$ cat config.mk
export PLATFORM = ihp-sg13g2
export DESIGN_NAME = dcache_ctrl
export DESIGN_NICKNAME = d
export VERILOG_FILES = /design/src/rtl/dcache_ctrl.sv
export SDC_FILE = /design/constraint.sdc
export NUM_CORES = 1
export LEC_CHECK = 0
export ABC_AREA = 1
export BUFFER_PORTS_ARGS = -buffer_cell sg13g2_buf_2
export CAP_MARGIN = 20
export CORE_ASPECT_RATIO = 1.4
export CORE_MARGIN = 22
export CORE_UTILIZATION = 50
export DETAILED_ROUTE_END_ITERATION = 12
export HOLD_SLACK_MARGIN = 0.08
export MAX_ROUTING_LAYER = Metal4
export PLACE_DENSITY = 0.95
export SLEW_MARGIN = 20
export SYNTH_ARGS = -nofsm -noshare
export SYNTH_HDL_FRONTEND = slang
export SYNTH_SLANG_ARGS = --single-unit
export TNS_END_PERCENT = 50
$ cat constraint.sdc
create_clock -name clock -period 4.7 [get_ports clock]
set_input_delay 0.94 -clock clock [delete_from_list [all_inputs] [get_ports clock]]
set_output_delay 0.94 -clock clock [all_outputs]
set_load 0.05 [all_outputs]
$ cat src/rtl/dcache_ctrl.sv
// Data cache controller: arbitrates one load and one store requester onto the 2-way array,
// sequencing lookup, dirty-victim writeback, line fill and load response, one request at a time.
module dcache_ctrl #(
  parameter int INDEX_W = 5,
  parameter int TAG_W   = 8,
  parameter int ADDR_W  = 16,
  parameter int BLK_W   = 64
) (
  input  logic              clock,
  input  logic              reset,
  input  logic              ld_req_valid,
  input  logic [ADDR_W-1:0] ld_req_addr,
  output logic              ld_req_ready,
  output logic              ld_resp_valid,
  output logic [BLK_W-1:0]  ld_resp_data,
  input  logic              st_req_valid,
  input  logic [ADDR_W-1:0] st_req_addr,
  input  logic [BLK_W-1:0]  st_req_data,
  output logic              st_req_ready,
  output logic              st_done,
  output logic [INDEX_W-1:0] dc_index,
  output logic [TAG_W-1:0]  dc_tag,
  output logic              dc_read_enable,
  output logic              dc_write_enable,
  output logic [BLK_W-1:0]  dc_write_data,
  output logic [3:0]        dc_mem_response,
  output logic [3:0]        dc_mem_tag,
  input  logic              dc_data_is_valid,
  input  logic              dc_data_is_dirty,
  input  logic              dc_data_is_miss,
  input  logic [BLK_W-1:0]  dc_data_out,
  input  logic [BLK_W-1:0]  dc_store_data,
  input  logic [TAG_W-1:0]  dc_victim_tag,
  output logic [1:0]        proc2mem_command,
  output logic [ADDR_W-1:0] proc2mem_addr,
  output logic [BLK_W-1:0]  proc2mem_data,
  input  logic [3:0]        mem2proc_response,
  input  logic [3:0]        mem2proc_tag,
  output logic [15:0]       miss_count
);

  localparam logic [1:0] CMD_NONE  = 2'd0;
  localparam logic [1:0] CMD_LOAD  = 2'd1;
  localparam logic [1:0] CMD_STORE = 2'd2;

  typedef enum logic [2:0] {
    S_IDLE,
    S_LOOKUP,
    S_WRITEBACK,
    S_FILL_REQ,
    S_FILL_WAIT,
    S_RESP
  } state_t;

  state_t             state_q, state_d;
  logic [ADDR_W-1:0]  addr_q, addr_d;
  logic [BLK_W-1:0]   data_q, data_d;
  logic               is_store_q, is_store_d;
  logic [BLK_W-1:0]   victim_data_q, victim_data_d;
  logic [TAG_W-1:0]   victim_tag_q, victim_tag_d;
  logic [3:0]         pend_tag_q, pend_tag_d;
  logic               rr_store_q, rr_store_d;  // 1: store wins the next contended cycle
  logic [15:0]        miss_count_q, miss_count_d;

  logic               grant_ld, grant_st, hit, fill_done;
  logic [INDEX_W-1:0] req_index;
  logic [TAG_W-1:0]   req_tag;

  assign req_index = addr_q[INDEX_W+2:3];
  assign req_tag   = addr_q[ADDR_W-1 -: TAG_W];

  always_ff @(posedge clock) begin
    if (reset) begin
      state_q       <= S_IDLE;
      addr_q        <= '0;
      data_q        <= '0;
      is_store_q    <= 1'b0;
      victim_data_q <= '0;
      victim_tag_q  <= '0;
      pend_tag_q    <= '0;
      rr_store_q    <= 1'b0;
      miss_count_q  <= '0;
    end else begin
      state_q       <= state_d;
      addr_q        <= addr_d;
      data_q        <= data_d;
      is_store_q    <= is_store_d;
      victim_data_q <= victim_data_d;
      victim_tag_q  <= victim_tag_d;
      pend_tag_q    <= pend_tag_d;
      rr_store_q    <= rr_store_d;
      miss_count_q  <= miss_count_d;
    end
  end

  always_comb begin
    state_d       = state_q;
    addr_d        = addr_q;
    data_d        = data_q;
    is_store_d    = is_store_q;
    victim_data_d = victim_data_q;
    victim_tag_d  = victim_tag_q;
    pend_tag_d    = pend_tag_q;
    rr_store_d    = rr_store_q;
    miss_count_d  = miss_count_q;

    ld_req_ready     = 1'b0;
    ld_resp_valid    = 1'b0;
    ld_resp_data     = '0;
    st_req_ready     = 1'b0;
    st_done          = 1'b0;
    dc_index         = '0;
    dc_tag           = '0;
    dc_read_enable   = 1'b0;
    dc_write_enable  = 1'b0;
    dc_write_data    = '0;
    dc_mem_response  = '0;
    dc_mem_tag       = '0;
    proc2mem_command = CMD_NONE;
    proc2mem_addr    = '0;
    proc2mem_data    = '0;
    miss_count       = '0;

    grant_ld  = 1'b0;
    grant_st  = 1'b0;
    hit       = dc_data_is_valid && !dc_data_is_miss;
    // A zero pending tag never matches, so stale replies after reset are dropped.
    fill_done = (pend_tag_q != 4'd0) && (mem2proc_tag == pend_tag_q);

    if (!reset) begin
      dc_mem_tag = mem2proc_tag;
      miss_count = miss_count_q;
      if (state_q != S_IDLE) begin
        dc_index      = req_index;
        dc_tag        = req_tag;
        dc_write_data = data_q;
      end

      case (state_q)
        S_IDLE: begin
          if (ld_req_valid && st_req_valid) begin
            grant_st   = rr_store_q;
            grant_ld   = !rr_store_q;
            rr_store_d = !rr_store_q;
          end else begin
            grant_ld = ld_req_valid;
            grant_st = st_req_valid;
          end
          ld_req_ready = grant_ld;
          st_req_ready = grant_st;
          if (grant_ld || grant_st) begin
            addr_d     = grant_st ? st_req_addr : ld_req_addr;
            data_d     = grant_st ? st_req_data : '0;
            is_store_d = grant_st;
            state_d    = S_LOOKUP;
          end
        end

        S_LOOKUP: begin
          dc_read_enable  = !is_store_q;
          dc_write_enable = is_store_q;
          if (hit) begin
            if (is_store_q) begin
              st_done = 1'b1;
              state_d = S_IDLE;
            end else begin
              state_d = S_RESP;
            end
          end else begin
            if (miss_count_q != 16'hFFFF) miss_count_d = miss_count_q + 16'd1;
            if (dc_data_is_dirty) begin
              victim_data_d = dc_store_data;
              victim_tag_d  = dc_victim_tag;
              state_d       = S_WRITEBACK;
            end else begin
              state_d = S_FILL_REQ;
            end
          end
        end

        S_WRITEBACK: begin
          proc2mem_command = CMD_STORE;
          proc2mem_addr    = {victim_tag_q, req_index, 3'b000};
          proc2mem_data    = victim_data_q;
          if (mem2proc_response != 4'd0) state_d = S_FILL_REQ;
        end

        S_FILL_REQ: begin
          proc2mem_command = CMD_LOAD;
          proc2mem_addr    = addr_q;
          dc_read_enable   = !is_store_q;
          dc_write_enable  = is_store_q;
          dc_mem_response  = mem2proc_response;
          if (mem2proc_response != 4'd0) begin
            pend_tag_d = mem2proc_response;
            state_d    = S_FILL_WAIT;
          end
        end

        S_FILL_WAIT: begin
          if (fill_done) begin
            pend_tag_d = '0;
            if (is_store_q) begin
              st_done = 1'b1;
              state_d = S_IDLE;
            end else begin
              state_d = S_RESP;
            end
          end
        end

        S_RESP: begin
          ld_resp_valid = 1'b1;
          ld_resp_data  = dc_data_out;
          state_d       = S_IDLE;
        end

        default: state_d = S_IDLE;
      endcase
    end
  end

endmodule

==> After elaboration in Yosys (flattened, before gate mapping) <==
Cells that the tools add are included.
{ "word_totals": {"ff_bits": 177, "out_inout_bits": 253, "word_cells": 93} }
{ "op_classes": {"n_addsub": 1, "n_eq_ne": 11, "mux": 52, "bitwise": 1, "reduce_logical": 19} }
{ "op_table": {"columns": ["operator", "count"], "rows": [
  ["two-way mux 64 bit", 7],
  ["two-way mux 16 bit", 3],
  ["case mux 16 bit (2 select lines)", 1],
  ["two-way mux 1 bit", 21],
  ["two-way mux 4 bit", 5],
  ["two-way mux 3 bit", 6],
  ["adder 16 x 1 -> 16 bit, second input constant", 1],
  ["two-way mux 8 bit", 2],
  ["inequality test 16 bit, second input constant", 1],
  ["case mux 3 bit (5 select lines)", 1],
  ["two-way mux 5 bit", 2],
  ["AND reduction 3 bit", 3],
  ["inequality test 2 bit, second input constant", 4],
  ["case mux 4 bit (2 select lines)", 1],
  ["nonzero test 4 bit", 2],
  ["equality test 3 x 2 -> 1 bit, second input constant", 2],
  ["equality test 3 bit, second input constant", 2],
  ["equality test 4 bit", 1],
  ["case mux 2 bit (2 select lines)", 1],
  ["AND reduction 2 bit", 2],
  ["AND reduction 4 bit", 1],
  ["equality test 3 x 1 -> 1 bit, second input constant", 1],
  ["logical AND 1 bit", 3],
  ["zero test 1 bit", 3],
  ["8 further kinds", 8]
]} }

==> Longest topological paths before layout <==
Gate-level depths: netlist (run 1).
{ "depth": {"ltp_word": 7, "mapped_depth": 12, "mapped_depth_nobuf": 11} }

==> Least setup slack after synthesis (run 1) <==
Ideal clock, no wire load.
{ "synth_path": {"path_kind": "input port to output port", "startpoint": "input reset", "endpoint": "output proc2mem_data[23]", "t_arrival_ns": 2.634, "slack_ns": 1.126, "stages": 7, "path_buffers": 4, "path_cell_list": "buf_1 buf_1 nor3_1 inv_1 buf_1 buf_1 nor2_1"} }
{ "synth_via": {"elab_chain_len": 1} }
{ "synth_rtl": {"columns": ["item", "line", "rtl"], "rows": [
  ["start, declared", "10", "input logic reset,"],
  ["two-way mux 64 bit", "130", "if (!reset) begin"],
  ["end, declared", "36", "output logic [BLK_W-1:0] proc2mem_data,"]
]} }
No other way between the ends.

==> Worst setup path after layout (run 1) <==
{ "layout_path": {"startpoint": "input reset", "endpoint": "output proc2mem_data[43]"} }
Same word-level chain as after synthesis.

==> out/results.md, run 1 <==
Power
- 0.00377 W — internal power
- 0.484 — share of total power in sequential cells
- 764 nW — leakage power
- 208 nW/um2 — Power per Cell Area
- 3.78 mV — highest ir drop seen on vdd
- 0.295 — clock network power share
- 0.221 — logic gate share of total power
- 0.00137 W — switching pwr
- 0.266 — switch share

Global routing
- 0 — antenna violations before repair
- 78700 um — first-pass GRT wire length
- 17 — pin count of the biggest net entering global routing
- 10200 — vias in the first global route
- 0 — aggregate global routing overflow
- 0.185 — overall routing resource usage

Run status
- fanout limit — violations in the final reports
- finished with violations — status

Timing
- 0 — hold violation total from the final report
- false — setup repair after global routing missed its margin
- 0.772 — Final period util
- 1 — max-fanout violation count
- 276 MHz — FMAX
- 0.549 ns — pin slew with the least headroom to its limit
- 0 — Max Transition Viols Final
- 0.00616 ns — Clock Skews
- 0 ns — setup_tns
- 3.63 ns — Tmin final
- 0.292 ns — smallest hold slack
- 0.781 — Slew Limit Headroom
- 0 — final-report setup violation count

Logic synthesis
- 1 — number of synthesis warnings
- 29 — distinct cell type count after synthesis
- 17100 um2 — post-synth design cell area
- sg13g2_dfrbpq_1, sg13g2_nor2_1, sg13g2_inv_1, sg13g2_o21ai_1, sg13g2_a21oi_1 — list of most frequent post-synthesis cells
- sg13g2_dfrbpq_1 — most frequent cell after synthesis
- 0.508 — post-synthesis sequential area ratio
- 14.7 um2 — Post-Synthesis Mean Instance Area
- sg13g2_dfrbpq_1 — Yosys top cell by area
- 177 — #FFs+latches synth
- sg13g2_dfrbpq_1 — Primary FF master, synth
- 1160 — Post-Syn Instances
- sg13g2_dfrbpq_1, sg13g2_o21ai_1, sg13g2_nor2_1 — cell types with the largest area share after synthesis
- 0.508 — top-area cell type share of the netlist area

Final layout
- 0 — diode insertion count for antenna repair
- 0.733 — final standard cell utilization of the core
- 0.293 — fraction of final layout cells sized beyond drive strength 1
- 44.5% — Layout Area Growth over Synthesis
- 2167 — final net count

Worst setup path
- 3.76 ns — data required time of the critical path
- 6 — crit path buf inv count
- in2out — CP Class
- sg13g2_nor3_1 — CP max stage cell
- buffers and inverters — cell type group with the largest total delay on the critical path
- sg13g2_buf_1 — CP dominant cell by count
- input pin — type of origin of the critical path
- 2.32 ns — Reg2Reg Setup Slack
- 2.69 ns — worst path arrival time
- output port — sort of element at the end of the critical path
- 12 — Reg2Reg Depth
- 0.46 ns — stage delay of the slowest cell on the critical path
- data_q[7] — endpoint of the worst-slack reg-to-reg timing path
- 8 — largest driver fanout on the critical path
- state_q[2] — worst reg2reg startpoint
- buf_2 -> nor3_1 -> inv_1 -> buf_1 -> buf_1 -> buf_1 -> nor2_1 -> buf_2 — chain of cells forming the critical path

Die
- 0.508 — effective utilization at floorplan
- 0 — tap cell count
- 263 um — vertical extent of the die
- 57 — total number of placement rows
- 500 — top-level I/O count
- 52500 um2 — DIE AREA
- 33600 um2 — core box area
- 200 um — horizontal die dimension

CTS
- 0 — count of instances resized after the clock tree is built
- sg13g2_buf_8 — buffer type at the clock tree root
- 49 — CTS buffer count
- 177 — number of clock sinks
- 3 — maximum number of buffers from clock root to sink
- 0 — cts-stage hold buffer count
- 0 — number of setup buffers added after CTS
- 0.03 ns — clock slew at reported path FFs
- built — TritonCTS clock tree
- 5 — # H-tree levels
- 0.37 ns — clock network latency to the later pin of the worst-skew pair

Detailed routing
- 28.7 um — routed length per instance
- 25600 um — Detail Route Metal3 WL
- 27000 um — wire length on Metal2
- 705 — First DRT Iteration DRCs
- 0 — number of DRC violations after detailed routing
- 55400 um — Total Routed Length
- 5.50 — via-per-instance ratio
- 2820 um — routed wire length on Metal4
- 4 — first-pass detailed-route iteration total
- 10600 — total number of vias
- 0 — antenna viol nets, final

Min path
- reg2reg — class of the tightest hold or removal check
- 2 — count of cells along the worst hold path
- victim_data_q[4] — sink of the worst hold path
- victim_data_q[4] — launch instance of the worst min-delay path

Placed design
- 0.888 — last weighted congestion value of the routability-driven placer
- 45400 um — HPWL after DPL
- 499 — count of input and output buffers

Job
- 0 — # Max-Cap Violations

[cell families (layout without fill, tap and decap cells)]
family                 count (synthesis)  after routing  share of synthesized area
AND/OR/NAND/NOR                      467            467                      0.244
other                                  1            177                   0.000425
flip-flops                           177            177                      0.508
AO/OA/AOI/OAI                        274            274                      0.150
XOR/XNOR                              13             13                     0.0111
buffers and inverters                228            825                     0.0860
[cell usage in the layout (no fill, tap or decap)]
cell and n:
sg13g2_buf_2 499, sg13g2_dfrbpq_1 177, sg13g2_tiehi 177, sg13g2_nor2_1 155
sg13g2_inv_1 148, sg13g2_o21ai_1 133, sg13g2_buf_1 127, sg13g2_a21oi_1 102
sg13g2_nor2b_1 90, sg13g2_and3_1 67, sg13g2_nand3_1 53, sg13g2_nand2_1 50
sg13g2_a22oi_1 37, sg13g2_buf_8 33, sg13g2_nand2b_1 19, sg13g2_buf_16 16
sg13g2_nor2_2 12, sg13g2_xnor2_1 11, sg13g2_nor3_1 8, sg13g2_nor3_2 3
sg13g2_and2_1 3, sg13g2_xor2_1 2, sg13g2_nor4_1 2, sg13g2_nand2_2 2
sg13g2_nand4_1 2, sg13g2_a221oi_1 2, sg13g2_inv_2 1, sg13g2_or2_1 1
sg13g2_inv_8 1
[registers in the layout (all words and copies together), names as in the netlist]
name           flops
pend_tag_q         4
data_q            64
addr_q            16
victim_data_q     64
miss_count_q      16
rr_store_q         1
is_store_q         1
victim_tag_q       8
state_q            3
[tightest hold or removal path, stage by stage (launching register included)]
cell and delay [ns]:
sg13g2_dfrbpq_1 0.16, sg13g2_inv_1 0.04, sg13g2_a21oi_1 0.05
[power by group through the flow]
stage | registers, W | logic, W | clock network, W
finish | 0.00248 | 0.00113 | 0.00152
global route | 0.00250 | 0.00123 | 0.00160
CTS | 0.00248 | 0.00112 | 0.00153
detailed placement | 0.00250 | 0.00110 | 0
global placement | 0.00249 | 0.00107 | 0
floorplan | 0.00247 | 0.000743 | 0
[worst max path at each step]
stage                from           endpoint  slack, ns  depth (start not counted)
floorplan           reset  proc2mem_data[23]       1.13                          7
global placement    reset  proc2mem_data[57]       1.27                          8
detailed placement  reset  proc2mem_data[43]       1.12                          8
CTS                 reset  proc2mem_data[40]       1.10                          8
global route        reset  proc2mem_data[43]       0.95                          8
finish              reset  proc2mem_data[43]       1.07                          8
[metal layers]
layer   global-route usage  share of wire  vias up
Metal2               0.331           0.49     4925
Metal1                   -              -     5274
Metal3               0.211           0.46      438
Metal4             0.00531          0.051        0
Metal5                   -              0        -
[area by class of cell]
class / count / area (um2)
clock buffer: 49 / 1500
tie: 177 / 1280
inverter: 135 / 749
clock inverter: 15 / 81.6
fill: 1409 / 8960
multi-input combinational: 754 / 6910
timing repair buffer: 626 / 5450
sequential: 177 / 8670
[per-stage QoR]
step                std cells  total power (W)  worst slack, ns  instance area, um2
detailed placement       1869          0.00360             1.12               23100
global placement         1869          0.00356             1.27               23100
global route             1933          0.00533            0.946               24700
floorplan                1336          0.00321             1.13               18300
finish                   1933          0.00514             1.07               24700
CTS                      1933          0.00513             1.10               24700
(Power assumes the default switching activity.)
==> run 2: changes to the inputs <==
--- a/config.mk
+++ b/config.mk
@@ -10,11 +10,11 @@
 export CAP_MARGIN = 20
 export CORE_ASPECT_RATIO = 1.4
 export CORE_MARGIN = 22
-export CORE_UTILIZATION = 50
+export CORE_UTILIZATION = 44
 export DETAILED_ROUTE_END_ITERATION = 12
 export HOLD_SLACK_MARGIN = 0.08
 export MAX_ROUTING_LAYER = Metal4
-export PLACE_DENSITY = 0.95
+export PLACE_DENSITY = 0.89
 export SLEW_MARGIN = 20
 export SYNTH_ARGS = -nofsm -noshare
 export SYNTH_HDL_FRONTEND = slang
==> constraint.sdc (replaced) <==
create_clock -name clock -period 3.14 [get_ports clock]
set_input_delay 0.628 -clock clock [delete_from_list [all_inputs] [get_ports clock]]
set_output_delay 0.628 -clock clock [all_outputs]
set_load 0.05 [all_outputs]
==> out/results.md, run 2 (same netlist as run 1, synthesis figures left out) <==
Run status
- finished with violations — status
- fanout limit — violations in the final reports

Timing
- 1 — max-fanout violation count, unchanged
- 0.293 ns — smallest hold slack, +0.000165 ns
- 2.74 ns — Tmin final
- false — setup repair after global routing missed its margin
- 0.865 — Slew Limit Headroom, +0.0833
- 0.00860 ns — Clock Skews, +0.00244 ns
- 365 MHz — FMAX
- 0.340 ns — pin slew with the least headroom to its limit, -0.209 ns
- 0.872 — Final period util
- 0 — Max Transition Viols Final, unchanged
- 0 — final-report setup violation count, unchanged
- 0 — hold violation total from the final report, unchanged
- 0 ns — setup_tns, unchanged

Global routing
- 80100 um — first-pass GRT wire length, +1.8%
- 0 — antenna violations before repair, unchanged
- 0.301 — GR Layer Usage Metal2, -0.0301
- 0 — aggregate global routing overflow, unchanged
- Metal2 — most crowded layer after global routing
- 17 — pin count of the biggest net entering global routing, unchanged
- 10300 — vias in the first global route, +1.5%
- 0.00252 — GR Util Metal4, -0.00279
- 0.170 — overall routing resource usage, -0.0149
- 0.198 — Metal3 usage, -0.0132

Detailed routing
- 28.4 um — routed length per instance, -0.94%
- 10600 — total number of vias, -0.18%
- 5 — first-pass detailed-route iteration total, +1
- 55200 um — Total Routed Length, -0.33%
- 0 — number of DRC violations after detailed routing, unchanged
- 701 — First DRT Iteration DRCs, -0.57%
- 5.46 — via-per-instance ratio, -0.79%
- 0 — antenna viol nets, final, unchanged

Final layout
- 2179 — final net count, +0.55%
- 6910 um2 — multi-input logic area, unchanged
- 45.0% — Layout Area Growth over Synthesis
- sg13g2_buf_2 — most common library cell in the layout ignoring fill and taps
- 8670 um2 — sequential standard cell area, unchanged
- 1945 — number of cells in the finished layout apart from fillers, +0.62%
- 0.292 — fraction of final layout cells sized beyond drive strength 1, -0.00130
- 0.646 — final standard cell utilization of the core, -0.0874
- data_q (64), victim_data_q (64) — registers with the highest flip-flop counts
- 0 — diode insertion count for antenna repair, unchanged
- 1901 — fill cell total of the finished layout, +35%
- sg13g2_buf_2, sg13g2_dfrbpq_1, sg13g2_tiehi — highest-count cells in the layout ignoring fill and taps

Power
- 0.221 — logic gate share of total power, about the same
- 311 nW/um2 — Power per Cell Area, +49%
- 0.00769 W — Power, Total, +50%
- 0.00565 W — internal power, +50%
- 1030 nW — leakage power, +35%
- 4.85 mV — highest ir drop seen on vdd, +28%
- 0.265 — switch share, -0.000846
- 0.296 — clock network power share, about the same
- 0.00204 W — switching pwr, +49%
- 0.483 — share of total power in sequential cells, about the same

Placed design
- 499 — count of input and output buffers, unchanged
- 46200 um — HPWL after DPL, +1.9%
- 0.874 — last weighted congestion value of the routability-driven placer, -1.5%
- 1881 — placed cell count, +0.64%

Die
- 58300 um2 — DIE AREA, +11%
- 277 um — vertical extent of the die, +5.5%
- 38300 um2 — core box area, +14%
- 0.446 — effective utilization at floorplan, -0.0621
- 0 — tap cell count, unchanged
- 210 um — horizontal die dimension, +5.1%
- 500 — top-level I/O count, unchanged
- 61 — total number of placement rows, +7.0%

CTS
- built — TritonCTS clock tree
- 0.37 ns — clock network latency to the later pin of the worst-skew pair, about the same
- 0 — number of setup buffers added after CTS, unchanged
- 0 — count of instances resized after the clock tree is built, unchanged
- 49 — CTS buffer count, unchanged
- 5 — # H-tree levels, unchanged
- 3 — maximum number of buffers from clock root to sink, unchanged
- 177 — number of clock sinks, unchanged
- sg13g2_buf_8 — buffer type at the clock tree root
- 0.03 ns — clock slew at reported path FFs, about the same
- 0 — cts-stage hold buffer count, unchanged

Worst setup path
- 2.51 ns — data required time of the critical path, -1.25 ns
- 2.11 ns — worst path arrival time, -0.58 ns
- 11 — Reg2Reg Depth, -1
- reg2out — CP Class
- output port — sort of element at the end of the critical path
- register — type of origin of the critical path
- 7 — largest driver fanout on the critical path, -1

Job
- 0 — # Max-Cap Violations, unchanged

Min path
- reg2reg — class of the tightest hold or removal check
- 2 — count of cells along the worst hold path, unchanged

==> run 2: critical path, cell delays in order, from the launching register on <==
cell,delay (ns)
sg13g2_dfrbpq_1,0.21
sg13g2_nor2_1,0.12
sg13g2_inv_1,0.08
sg13g2_nor2_1,0.13
sg13g2_inv_1,0.16
sg13g2_nor2_1,0.12
sg13g2_inv_1,0.06
sg13g2_nor2_1,0.27
sg13g2_nand2_1,0.36
sg13g2_inv_1,0.07
sg13g2_buf_2,0.16
==> run 2: layout make-up <==
cell class	instances	area share
Sequential cell	177	0.350
Tie cell	177	0.0519
Multi-Input combinational cell	754	0.279
Clock inverter	15	0.00330
Clock buffer	49	0.0608
Timing Repair Buffer	638	0.224
Inverter	135	0.0303
==> run 2: stage by stage <==
step	cell area (um2)	setup WS, ns
CTS	24700	0.356
global placement	23200	0.574
finish	24700	0.401
global route	24700	0.174
floorplan	18300	0.190
detailed placement	23200	0.510
==> run 2: power groups by stage <==
stage | combinational, W | clock (W) | sequential [W]
6_report | 0.00170 | 0.00228 | 0.00372
5_1_grt | 0.00186 | 0.00240 | 0.00374
4_1_cts | 0.00168 | 0.00230 | 0.00372
3_5_place_dp | 0.00167 | 0 | 0.00374
3_3_place_gp | 0.00162 | 0 | 0.00373
2_1_floorplan | 0.00111 | 0 | 0.00370
==> run 2: per-layer routing <==
metal	routed length [um]	vias to the layer above
Metal4	2010	0
Metal5	0	-
Metal1	-	5310
Metal2	27400	4937
Metal3	25800	371
==> run 2: final timing paths <==
path,start,to,slack [ns]
min reg2reg,victim_data_q[45],victim_data_q[45],0.29
min,victim_data_q[45],victim_data_q[45],0.29
max reg2reg,state_q[2],data_q[17],0.95
max,state_q[2],st_req_ready,0.40
